**src/rtl/cpu8_pkg.sv**
```systemverilog
// Shared definitions for the cpu8 core: opcode encodings and
// the fetch/decode/execute stage enumeration used by the sequencer.
package cpu8_pkg;

    localparam int OPC_W = 3;

    localparam logic [OPC_W-1:0] OP_LW   = 3'b000;
    localparam logic [OPC_W-1:0] OP_SW   = 3'b001;
    localparam logic [OPC_W-1:0] OP_JMP  = 3'b010;
    localparam logic [OPC_W-1:0] OP_ADD  = 3'b011;
    localparam logic [OPC_W-1:0] OP_ADDI = 3'b100;
    localparam logic [OPC_W-1:0] OP_SUB  = 3'b101;

    typedef enum logic [2:0] {
        ST_FETCH     = 3'd0,
        ST_DECODE    = 3'd1,
        ST_EXECUTE   = 3'd2,
        ST_MEMORY    = 3'd3,
        ST_WRITEBACK = 3'd4
    } stage_e;

    function automatic logic is_mem_op(input logic [OPC_W-1:0] op);
        return (op == OP_LW) || (op == OP_SW);
    endfunction

    // 110 and 111 are unassigned encodings
    function automatic logic is_illegal_op(input logic [OPC_W-1:0] op);
        return op[2] & op[1];
    endfunction

endpackage

```
**src/rtl/fetch_sequencer.sv**
```systemverilog
// Multi-cycle instruction sequencer: fetches one 8-bit word, then walks it
// through decode/execute/memory/writeback, tracking pc and retired count.
module fetch_sequencer
    import cpu8_pkg::*;
#(
    parameter logic [7:0] RESET_PC = 8'h00
) (
    input  logic       clk,
    input  logic       reset,
    input  logic       halt,
    input  logic       imem_ready,
    input  logic [7:0] imem_rdata,
    input  logic       jump,
    output logic       imem_req,
    output logic [7:0] pc,
    output logic [7:0] instr,
    output logic [2:0] opcode,
    output logic       id_stage,
    output logic       ex_stage,
    output logic       mem_stage,
    output logic       wb_stage,
    output logic       illegal,
    output logic [7:0] retired
);

    stage_e     r_state;
    logic [7:0] r_pc;
    logic [7:0] r_instr;
    logic [7:0] r_retired;
    logic       r_illegal;
    logic       r_id;
    logic       r_ex;
    logic       r_mem;
    logic       r_wb;
    logic [2:0] w_op;
    logic       w_fetch_go;

    assign w_op       = r_instr[7:5];
    assign w_fetch_go = (r_state == ST_FETCH) && !halt && imem_ready;

    // Request is the only output that must react to halt in the same cycle
    assign imem_req  = (r_state == ST_FETCH) && !halt && !reset;
    assign pc        = r_pc;
    assign instr     = r_instr;
    assign opcode    = w_op;
    assign retired   = r_retired;
    assign illegal   = r_illegal;
    assign id_stage  = r_id;
    assign ex_stage  = r_ex;
    assign mem_stage = r_mem;
    assign wb_stage  = r_wb;

    always_ff @(posedge clk) begin
        if (reset) begin
            r_state   <= ST_FETCH;
            r_pc      <= RESET_PC;
            r_instr   <= 8'h00;
            r_retired <= 8'h00;
            r_illegal <= 1'b0;
            r_id      <= 1'b0;
            r_ex      <= 1'b0;
            r_mem     <= 1'b0;
            r_wb      <= 1'b0;
        end else begin
            unique case (r_state)
                ST_FETCH: begin
                    if (w_fetch_go) begin
                        r_instr <= imem_rdata;
                        r_pc    <= r_pc + 8'd1;
                        r_id    <= 1'b1;
                        r_state <= ST_DECODE;
                    end
                end
                ST_DECODE: begin
                    r_id <= 1'b0;
                    if (is_illegal_op(w_op)) begin
                        r_illegal <= 1'b1;
                    end
                    if (jump) begin
                        r_pc      <= {3'b000, r_instr[4:0]};
                        r_retired <= r_retired + 8'd1;
                        r_state   <= ST_FETCH;
                    end else begin
                        r_ex    <= 1'b1;
                        r_state <= ST_EXECUTE;
                    end
                end
                ST_EXECUTE: begin
                    r_ex <= 1'b0;
                    if (is_mem_op(w_op)) begin
                        r_mem   <= 1'b1;
                        r_state <= ST_MEMORY;
                    end else begin
                        r_wb    <= 1'b1;
                        r_state <= ST_WRITEBACK;
                    end
                end
                ST_MEMORY: begin
                    r_mem   <= 1'b0;
                    r_wb    <= 1'b1;
                    r_state <= ST_WRITEBACK;
                end
                ST_WRITEBACK: begin
                    r_wb      <= 1'b0;
                    r_retired <= r_retired + 8'd1;
                    r_state   <= ST_FETCH;
                end
                default: begin
                    r_id    <= 1'b0;
                    r_ex    <= 1'b0;
                    r_mem   <= 1'b0;
                    r_wb    <= 1'b0;
                    r_state <= ST_FETCH;
                end
            endcase
        end
    end

endmodule

```
**config.mk**
```make
export PLATFORM = ihp-sg13g2
export DESIGN_NAME = fetch_sequencer
export DESIGN_NICKNAME = d
export VERILOG_FILES = /design/src/rtl/cpu8_pkg.sv /design/src/rtl/fetch_sequencer.sv
export SDC_FILE = /design/constraint.sdc
export NUM_CORES = 1
export LEC_CHECK = 0
export BUFFER_PORTS_ARGS = -buffer_cell sg13g2_buf_2
export CELL_PAD_IN_SITES_DETAIL_PLACEMENT = 1
export CELL_PAD_IN_SITES_GLOBAL_PLACEMENT = 1
export CORE_MARGIN = 20
export CORE_UTILIZATION = 30
export CTS_BUF_LIST = sg13g2_buf_2
export CTS_CLUSTER_SIZE = 5
export DETAILED_ROUTE_END_ITERATION = 12
export GPL_TIMING_DRIVEN = 0
export PLACE_DENSITY_LB_ADDON = 0.3
export SLEW_MARGIN = 10
export SYNTH_ARGS = -nofsm -noshare
export SYNTH_HDL_FRONTEND = slang
export SYNTH_SLANG_ARGS = --single-unit
export TNS_END_PERCENT = 5
```
**constraint.sdc**
```tcl
create_clock -name clk -period 1.6 [get_ports clk]
set_input_delay 0.16 -clock clk [delete_from_list [all_inputs] [get_ports clk]]
set_output_delay 0.16 -clock clk [all_outputs]
set_load 0.02 [all_outputs]
```
Word level (Yosys, flattened, before mapping) --
Index checks and enable logic that the tools add are counted.
Storage, ports and cells: flip-flop bits (word level) 32, latch bits 0, memory bits (writable) 0, bits in read-only memories 0, bits of input ports 13, output and inout bits 33, word-level logic and storage cells 65, memories kept 0
Cells by class: add/sub/neg operators 2, multipliers 0, divide/modulo/power cells 0, order comparisons 0, equality and inequality tests 10, shift-type cells 0, muxes and demuxes 17, bitwise gates (word level) 5, reduce and logical (&&, ||, !) cells 22
Operators by type and width (count):
- $pmux 8 s2 | 2
- $mux 8 | 3
- $add 8x1->8 const B | 2
- $reduce_and 2->1 | 7
- $pmux 3 s4 | 1
- $ne 2x2->1 const B | 5
- $reduce_or 3->1 | 3
- $eq 3x1->1 const B | 2
- $eq 3x2->1 const B | 2
- $logic_not 3->1 | 2
- $mux 3 | 2
- $pmux 1 s2 | 3
- $mux 1 | 4
- $not 1->1 | 4
- $reduce_bool 2->1 | 2
- $eq 3x3->1 const B | 1
- $logic_and 1x1->1 | 3
- $pmux 1 s3 | 1
- $reduce_and 3->1 | 1
- $logic_not 1->1 | 2
- $mux 2 | 1
- $reduce_or 2->1 | 1
- $and 1x1->1 | 1
- $logic_or 1x1->1 | 1

Logic depth before layout (Yosys ltp) --
Gate-level depths: netlist of the first run.
word-level depth 5, gate-level depth with buffers 7, gate-level depth less buffers 5

Worst setup path before layout of the first run --
OpenSTA, ideal clock, no wires.
path kind reg-to-reg, from register r_pc[0] (netlist: pc[0]), to register r_pc[7] (netlist: pc[7]), library setup time 0.124 ns, arrival 0.925 ns, slack 0.551 ns, cell stages (with the launch flop) 5, period minus slack after synthesis 1.049 ns, cell sequence dfrbpq_1 -> and4_1 -> nand4_1 -> or3_1 -> a21oi_1
On the way: cells in the longest elaborated chain, start to end 3
Ends and longest elaborated chain:
- start, declared | line fetch_sequencer.sv:27 | logic [7:0] r_pc;
- start signal, assigned | line fetch_sequencer.sv:69 | r_pc <= r_pc + 8'd1;
- start signal, assigned | line fetch_sequencer.sv:80 | r_pc <= {3'b000, r_instr[4:0]};
- $add 8x1->8 | line fetch_sequencer.sv:69
- $mux 8 | line fetch_sequencer.sv:67 | if (w_fetch_go) begin
- $pmux 8 s2 | line fetch_sequencer.sv:65 | unique case (r_state)
No other way between the ends. The select of a mux whose other input is x is not followed. A chain may end at the register's enable or synchronous reset.

Final worst setup path of the first run --
from register r_state[2], to register r_pc[3] (netlist: pc[3])
On the way: cells in the longest elaborated chain, start to end 5
Ends and longest elaborated chain:
- start, declared | line fetch_sequencer.sv:26 | stage_e r_state;
- start signal, assigned | line fetch_sequencer.sv:55 | r_state <= ST_FETCH;
- start signal, assigned | line fetch_sequencer.sv:71 | r_state <= ST_DECODE;
- start signal, assigned | line fetch_sequencer.sv:82 | r_state <= ST_FETCH;
- $logic_not 3->1 | line fetch_sequencer.sv:39, fetch_sequencer.sv:65
- $logic_and 1x1->1 (2 in series) | line fetch_sequencer.sv:39 | assign w_fetch_go = (r_state == ST_FETCH) && !halt && imem_ready;
- $ne 2x2->1 (no line)
- $reduce_and 3->1 (no line)
Parallel ways exist; a longest one is shown, timed or not.

==> results of run 1 <==
[sequential cells by signal (all words and copies together), names as in the netlist]
register   count
ex_stage       1
id_stage       1
illegal        1
instr          8
mem_stage      1
pc             8
r_state        3
retired        8
wb_stage       1
[path summary, 6_finish.rpt]
path | startpoint | endpoint | slack, ns | cells after the start
worst max-delay path | r_state[2]$_SDFFE_PP0P_ | pc[3]$_SDFFE_PP0P_ | 0.26 | 9
worst min-delay path | imem_rdata[5] | instr[5]$_SDFFE_PP0P_ | 0.08 | 3
worst max register to register | r_state[2]$_SDFFE_PP0P_ | pc[3]$_SDFFE_PP0P_ | 0.26 | 9
worst min register to register | wb_stage$_SDFFE_PP0P_ | wb_stage$_SDFFE_PP0P_ | 0.30 | 2
[layout make-up]
type                       count  area share
buffer                        11     0.02216
inverter                       4    0.005908
multi-input combinational    130      0.3348
tie                           32     0.06302
sequential                    32      0.4254
clock buffer                   9     0.02216
timing repair buffer          53      0.1265
[Yosys cell counts]
cell / count
nand2_1: 25
nand3_1: 7
nor2_2: 1
nor3_1: 2
xor2_1: 7
a21o_1: 2
a21oi_2: 1
buf_2: 1
or3_2: 1
nor4_1: 2
nand2b_2: 1
nor3_2: 1
inv_1: 4
o21ai_1: 11
nand4_1: 3
xnor2_1: 3
a22oi_1: 2
or2_1: 1
nand2b_1: 3
dfrbpq_1: 32
nor2b_1: 2
and2_1: 7
a21oi_1: 21
or3_1: 1
and4_1: 2
or4_1: 1
nand3b_1: 4
tiehi: 1
buf_1: 10
nor2_1: 19
[worst reg2reg max path: cells and delay by family, from the launching register on]
| family | cells | stage delay, ns |
|---|---|---|
| AO/OA/AOI/OAI | 2 | 0.14 |
| AND/OR/NAND/NOR | 3 | 0.44 |
| buffers and inverters | 4 | 0.47 |
| flip-flops | 1 | 0.17 |
[cell families (layout without fill, tap and decap cells)]
logic type	Yosys count	after routing
and+or+nand+nor	83	83
other	1	32
xor gates and xnor gates	10	10
buffers and inverters	15	77
DFF	32	32
AOI/OAI and AO/OA	37	37
[cells in the final DEF, fill, tap and decap left out, types with 4 or more instances in the layout]
| master | n |
|---|---|
| and2_1 | 7 |
| a21oi_1 | 21 |
| nand3_1 | 7 |
| o21ai_1 | 11 |
| xor2_1 | 7 |
| tiehi | 32 |
| buf_2 | 55 |
| nand2_1 | 25 |
| buf_1 | 18 |
| nand3b_1 | 4 |
| inv_1 | 4 |
| nor2_1 | 19 |
| dfrbpq_1 | 32 |
[per-layer routing]
metal,vias to the layer above,share of wire,global-route usage
Metal5,-,0,0
Metal4,0,0.011,0
Metal1,780,-,-
Metal3,11,0.42,0.07020
Metal2,613,0.57,0.1215
[metrics by stage]
stage	cells	util	setup slack (ns)	cell area [µm²]	hold WS (ns)
after floorplan	209	-	0.5508	3137	0.2658
after global placement	254	0.3831	0.3756	3545	0.2831
after detailed placement	262	0.3894	0.2661	3603	0.2956
after CTS	271	0.3982	0.2450	3685	0.06948
after global routing	271	0.3982	0.1368	3685	0.05434
final	271	0.3982	0.2569	3685	0.08186
[report_power, final]
| group | internal, W | total [W] | switching, W |
|---|---|---|---|
| sequential | 0.00111 | 0.00112 | 0.0000122 |
| combinational | 0.0000517 | 0.000139 | 0.0000875 |
| clock | 0.000110 | 0.000286 | 0.000176 |
==> impl_metrics.json, run 1 <==
{
  "run_status": "complete, no violations",
  "ys_seq_area_frac": 0.5383,
  "ys_types": 30,
  "drv_slew": 0,
  "muxShareOfSynthArea": 0,
  "fp.coreArea_um2": 9253,
  "synth_area_um2": 2912,
  "synthSimpleGateAreaFrac": 0.2530,
  "io_buffers": 45,
  "synth_compound_area_frac": 0.1208,
  "ant_nets": 0,
  "hp-class": "in2reg",
  "drv_fanout": 0,
  "syn_avg_cell_area_um2": 16.36,
  "die_w_um": 138.5,
  "max_cap_violations": 0,
  "wl_metal3_mm": 2.652,
  "multi_input_area_um2": 1234,
  "diodes": 0,
  "crit_fanout": 8,
  "cts_setup_buffers": 0,
  "ys_seq_elements": 32,
  "seq_area_um2": 1568,
  "wire_per_inst_um": 23.37,
  "worstMarginPinSlew_ns": 0.3006,
  "cts_sinks": 32,
  "die_area_um2": 19190,
  "critPathArrivalTime_ns": 1.45,
  "yosys.area.top_type_share": 0.5383,
  "slew_headroom": 0.8801,
  "wl_mm": 6.334,
  "clk_pin_slew_ns": 0.06,
  "slowest_stage": "dfrbpq_1",
  "rows": 25,
  "vdd_drop_max_mv": 3.429,
  "fin_crit_sh": 0.8395,
  "path_buf_inv": 4,
  "yosys_warnings": 1,
  "drtPass1Iterations": 4,
  "start_util": 0.3147,
  "grt_max_degree": 9,
  "crit_path_end_kind": "register",
  "numCtsBuffers": 9,
  "synth_area_leaders": "dfrbpq_1, a21oi_1, nand2_1",
  "p_leak_nw": 333.3,
  "synth_comb_area_leader": "simple AND/OR/NAND/NOR gates",
  "skew_ns": 0.008227,
  "routed-wl-metal4_um": 72,
  "setup_viol": 0,
  "critical_path_class": "reg2reg",
  "cts_tree": "built",
  "power_density_nw_per_um2": 419.2,
  "finalHoldViolCount": 0,
  "cp_cell_sequence": "buf_1, buf_1, nor2_2, and2_1, buf_2, buf_1, and2_1, o21ai_1, a21oi_1",
  "final_net_count": 286,
  "grt_pass1_vias": 1513,
  "cts_hold_buf": 0,
  "clockRootBuffer": "buf_2",
  "crit_top_cell": "buf_1",
  "drt-metal2-wl_mm": 3.609,
  "finalPower_w": 0.001545,
  "fp.dieH_um": 138.5,
  "period_minus_slack_ns": 1.343,
  "drtIter0Drc": 55,
  "synth-xor-area-share": 0.04985,
  "nFillCells": 691,
  "drcViolationCount": 0,
  "cts_resized": 0,
  "gp_congestion": 0.5077,
  "grt_pass1_wl_mm": 9.763,
  "antenna_found_initial": 0,
  "yosysTopAreaCell": "dfrbpq_1",
  "insertion_delay_ns": 0.24,
  "fmax_mhz": 744.5,
  "htree_num_levels": 3,
  "area_growth_pct": 26.54,
  "cp.required_ns": 1.71,
  "max_stage_delay_ns": 0.17,
  "drive_gt1_frac": 0.2214,
  "grt_overflow": 0,
  "rsz0062_at_grt": "false",
  "clockBufferDepth": 2,
  "nWellTaps": 0,
  "cp-start-kind": "register",
  "grtUsageTotal": 0.04633,
  "viasPerCell": 5.181,
  "vias": 1404,
  "setup_tns_ns": 0,
  "dp_hpwl_mm": 5.045,
  "io_pins": 46,
  "crit_family": "buffers and inverters",
  "synthCells": 178
}
No activity file was read; power rests on OpenSTA's default activity.
==> run 2, diff against run 1 <==
- clock period: 1.6 -> 1.3 ns (I/O delays scaled with it)
==> run 2 against run 1 <==
Cell area rose by 0.69%. Utilization is 0.27 points higher. Cell count increased by 1.1%. Register-to-register slack got worse by 0.17 ns. Sequential share of layout area fell by 0.29 points. Hold slack worse by 0.030 ns. Critical path type is now reg2out. Critical endpoint is now imem_req. Largest cell class unchanged.
==> impl_metrics.json, run 2 (synthesized netlist as in run 1, its figures left out) <==
{
  "run_status": "complete, no violations",
  "setup_viol": 0,
  "p_leak_nw": 331.8,
  "finalHoldViolCount": 0,
  "cp-start-kind": "register",
  "max_cap_violations": 0,
  "io_pins": 46,
  "cp_cell_sequence": "buf_1, buf_1, or2_1, nor4_1, buf_2",
  "nWellTaps": 0,
  "crit_path_end_kind": "output pin",
  "rows": 25,
  "drv_slew": 0,
  "fmax_mhz": 812.0,
  "numCtsBuffers": 9,
  "critPathArrivalTime_ns": 1.10,
  "die_area_um2": 19190,
  "mostFrequentLayoutCells": "buf_2, dfrbpq_1, tiehi",
  "dp.cells": 262,
  "vias": 1418,
  "insertion_delay_ns": 0.24,
  "start_util": 0.3147,
  "grt_max_degree": 9,
  "clk_pin_slew_ns": 0.06,
  "multi_input_area_um2": 1234,
  "clockBufferDepth": 2,
  "path_buf_inv": 3,
  "crit_fanout": 8,
  "vdd_drop_max_mv": 4.206,
  "ant_nets": 0,
  "grtUsageTotal": 0.04659,
  "hp-class": "in2reg",
  "area_growth_pct": 27.41,
  "wl_mm": 6.375,
  "seq_area_um2": 1568,
  "final_core_util": 0.4010,
  "fin_crit_sh": 0.9473,
  "final_common_cell": "buf_2",
  "clockRootBuffer": "buf_2",
  "fin_ws_ns": 0.06848,
  "io_buffers": 45,
  "grt_pass1_wl_mm": 9.820,
  "grt_overflow": 0,
  "viasPerCell": 5.175,
  "cts_tree": "built",
  "nFillCells": 692,
  "period_minus_slack_ns": 1.232,
  "drv_fanout": 0,
  "dpl-instance-area_um2": 3603,
  "cp.required_ns": 1.17,
  "critical_path_class": "reg2out",
  "rsz0062_at_grt": "true",
  "drtPass1Iterations": 4,
  "fp.coreArea_um2": 9253,
  "dp_hpwl_mm": 5.045,
  "drtIter0Drc": 57,
  "wire_per_inst_um": 23.27,
  "final_net_count": 289,
  "skew_ns": 0.008272,
  "die_w_um": 138.5,
  "diodes": 0,
  "cts_sinks": 32,
  "antenna_found_initial": 0,
  "dp_slack_ns": -0.03387,
  "grt_pass1_vias": 1538,
  "drcViolationCount": 0,
  "gp_congestion": 0.5077,
  "cts_hold_buf": 0,
  "max_stage_delay_ns": 0.19,
  "crit_family": "buffers and inverters",
  "slowest_stage": "or2_1",
  "crit_top_cell": "buf_1",
  "layout.cells.non_filler": 274,
  "slew_headroom": 0.8803,
  "fp.dieH_um": 138.5,
  "worstMarginPinSlew_ns": 0.3001,
  "htree_num_levels": 3,
  "final_area_um2": 3710,
  "drive_gt1_frac": 0.2263,
  "power_density_nw_per_um2": 513.3
}
[run 2: cell types whose count changed in the layout (fill, tap and decap cells not counted), sizes merged]
cell / previous run / this run
buf: 73 / 76
[run 2: area by class of cell]
cell class / instances / area share
buffer: 11 / 0.02200
clock buffer: 9 / 0.02200
inverter: 4 / 0.005868
multi-input combinational: 130 / 0.3325
sequential: 32 / 0.4225
tie: 32 / 0.06259
timing repair buffer: 56 / 0.1325
[run 2: where the power goes]
| group | internal, W | switching (W) |
|---|---|---|
| Combinational | 0.0000659 | 0.000109 |
| Sequential | 0.00136 | 0.0000151 |
| Clock | 0.000135 | 0.000216 |
[run 2: path summary, 6_finish.rpt]
kind                                               from                 endpoint  slack, ns  depth (start not counted)
worst max-delay path            r_state[2]$_SDFFE_PP0P_                 imem_req       0.07                          5
worst min-delay path                      imem_rdata[5]    instr[5]$_SDFFE_PP0P_       0.05                          3
worst max register to register  r_state[2]$_SDFFE_PP0P_  retired[5]$_SDFFE_PP0P_       0.09                          7
worst min register to register    wb_stage$_SDFFE_PP0P_    wb_stage$_SDFFE_PP0P_       0.30                          2
[run 2: metrics by stage]
stage	total power [W]	hold WS, ns	setup TNS, ns
3_3_place_gp	0.001563	0.2831	0
4_1_cts	0.001927	0.03948	0
5_1_grt	0.001975	0.02439	-0.03488
6_report	0.001904	0.05199	0
2_1_floorplan	0.001498	0.2358	0
3_5_place_dp	0.001572	0.2956	-0.05678
[run 2: worst reg2reg max path, stage delays in order (launching register included)]
cell	delay [ns]
dfrbpq_1	0.17
buf_1	0.07
buf_1	0.15
nand3b_1	0.17
a21oi_2	0.20
nand4_1	0.16
xor2_1	0.13
nor2_1	0.06
[run 2: what timing repair did]
| action | in CTS | in global routing |
|---|---|---|
| setup endpoints to repair | 3 | 11 |
| gates resized for setup | 0 | 2 |
| pin swaps | 1 | 1 |
| hold endpoints to repair | 0 | 0 |
| setup buffers | 3 | 0 |
[run 2: routing by layer]
layer,vias to the layer above,part of all wire,track usage,routed length [µm]
Metal5,-,0,0,0
Metal4,0,0.0099,0,63
Metal3,9,0.42,0.07057,2695
Metal2,623,0.57,0.1222,3615
Metal1,786,-,-,-
==> run 3, diff against run 2 <==
- CAP_MARGIN: not set -> 30
- CORE_UTILIZATION: 30 -> 42
==> run 3 against run 2 <==
Clock-buffer cell count is the same. Sequential share of layout area shrank 0.14 points. First-iteration DRC count grew 3.5%. Clock power is essentially flat. Highest routed layer unchanged. Fmax grew 0.81%. Setup slack gained 0.0099 ns. Non-clock buffer count grew 1. Critical path depth grew 4. Sequential cell count is the same.
==> impl_metrics.json, run 3 (synthesized netlist as in run 1, its figures left out) <==
{
  "run_status": "complete, no violations",
  "drv_slew": 0,
  "regToRegSetupSlack_ns": 0.08,
  "dp_hpwl_mm": 5.010,
  "drtIter0Drc": 59,
  "grt_use_metal2": 0.1617,
  "dp.cells": 262,
  "drive_gt1_frac": 0.2364,
  "cp-start-kind": "register",
  "die_area_um2": 15200,
  "max_stage_delay_ns": 0.18,
  "dpl-instance-area_um2": 3603,
  "hp-start": "imem_rdata[5]",
  "vias": 1410,
  "skew_ns": 0.009361,
  "io_pins": 46,
  "use_metal4": 0,
  "grt_max_degree": 9,
  "period_minus_slack_ns": 1.222,
  "start_util": 0.4418,
  "holdWs_ns": 0.05409,
  "fp.dieH_um": 123.3,
  "finalPower_w": 0.001909,
  "hp-class": "in2reg",
  "grtUsageTotal": 0.06143,
  "cp_cell_sequence": "buf_1, buf_2, nor2_2, buf_1, buf_2, nand2_1, and2_1, o21ai_1, a21oi_1",
  "max_cap_violations": 0,
  "rsz0062_at_grt": "false",
  "diodes": 0,
  "wl_mm": 6.479,
  "fin_crit_sh": 0.9397,
  "crit_fanout": 8,
  "grt_pass1_wl_mm": 10.38,
  "nWellTaps": 0,
  "rows": 21,
  "cts_tree": "built",
  "area_growth_pct": 27.85,
  "slew_headroom": 0.9014,
  "fmax_mhz": 818.6,
  "timing.rr.end": "pc[3]$_SDFFE_PP0P_",
  "vdd_drop_max_mv": 2.773,
  "drtPass1Iterations": 5,
  "worstMarginPinSlew_ns": 0.2472,
  "top_usage_layer": "Metal2",
  "setup_viol": 0,
  "final_area_um2": 3723,
  "viasPerCell": 5.127,
  "die_w_um": 123.3,
  "drv_fanout": 0,
  "antenna_found_initial": 0,
  "r2r_cells": 9,
  "fp.coreArea_um2": 6592,
  "hold_end": "instr[5]$_SDFFE_PP0P_",
  "numCtsBuffers": 9,
  "power_density_nw_per_um2": 512.6,
  "r2r-start": "r_state[2]$_SDFFE_PP0P_",
  "final_net_count": 290,
  "gp_congestion": 0.5385,
  "grt_overflow": 0,
  "io_buffers": 45,
  "cp.required_ns": 1.41,
  "cts_hold_buf": 0,
  "drcViolationCount": 0,
  "final_common_cell": "buf_2",
  "critPathArrivalTime_ns": 1.34,
  "clockBufferDepth": 2,
  "layout.cells.non_filler": 275,
  "insertion_delay_ns": 0.24,
  "fin_ws_ns": 0.07836,
  "htree_num_levels": 3,
  "slowest_stage": "dfrbpq_1",
  "clk_pin_slew_ns": 0.06,
  "path_buf_inv": 4,
  "ant_nets": 0,
  "p_leak_nw": 163.6,
  "finalHoldViolCount": 0,
  "clockRootBuffer": "buf_2",
  "crit_path_end_kind": "register",
  "grtUsagemetal3": 0.09264,
  "cts_sinks": 32,
  "crit_family": "buffers and inverters",
  "dp_slack_ns": -0.06220,
  "holdPathStages": 3,
  "mostFrequentLayoutCells": "buf_2, dfrbpq_1, tiehi",
  "grt_pass1_vias": 1566,
  "critical_path_class": "reg2reg",
  "wire_per_inst_um": 23.56
}
## run 3: changes by cell type in the layout (fill, tap and decap cells not counted)
cell / change
buf_1: -2
buf_2: +3
## run 3: layer usage
layer	vias up	wire [µm]
Metal5	-	0
Metal4	0	35
Metal3	8	2758
Metal2	617	3685
Metal1	785	-
## run 3: per-stage QoR
step | setup TNS (ns) | utilization
CTS | 0 | 0.5615
finish | 0 | 0.5648
detailed placement | -0.1479 | 0.5467
floorplan | 0 | -
global route | 0 | 0.5648
global placement | 0 | 0.5378
## run 3: worst max path at each step
stage,cells past startpoint,start,slack (ns),endpoint
floorplan,4,pc[0]$_SDFFE_PP0P_,0.25,pc[7]$_SDFFE_PP0P_
global placement,6,halt,0.11,pc[7]$_SDFFE_PP0P_
detailed placement,9,r_state[2]$_SDFFE_PP0P_,-0.06,pc[3]$_SDFFE_PP0P_
CTS,8,r_state[2]$_SDFFE_PP0P_,0.01,instr[4]$_SDFFE_PP0P_
global route,7,r_state[0]$_SDFFE_PP0P_,0.005,instr[7]$_SDFFE_PP0P_
finish,9,r_state[2]$_SDFFE_PP0P_,0.08,pc[3]$_SDFFE_PP0P_
## run 3: power breakdown
group	total [W]	internal (W)	switching, W
logic	0.000176	0.0000659	0.000110
clock network	0.000354	0.000135	0.000218
registers	0.00138	0.00136	0.0000156
total	0.00191	0.00156	0.000344
## run 3: repair_timing
item	CTS	global route
endpoints found under the setup margin	5	16
gates resized for setup	0	3
setup buffers	2	2
endpoints found under the hold margin	0	0
pin swaps	1	0
## run 3: layout make-up
cell class / count / area (µm²)
Fill cell: 486 / 2869
Sequential cell: 32 / 1568
Multi-Input combinational cell: 130 / 1234
Timing Repair Buffer: 57 / 504.4
Tie cell: 32 / 232.2
Clock buffer: 9 / 81.65
Buffer: 11 / 81.65
Inverter: 4 / 21.77
## run 3: worst min-delay path, stage by stage
cell and delay, ns:
buf_2 0.06, nand2_1 0.03, a21oi_1 0.05
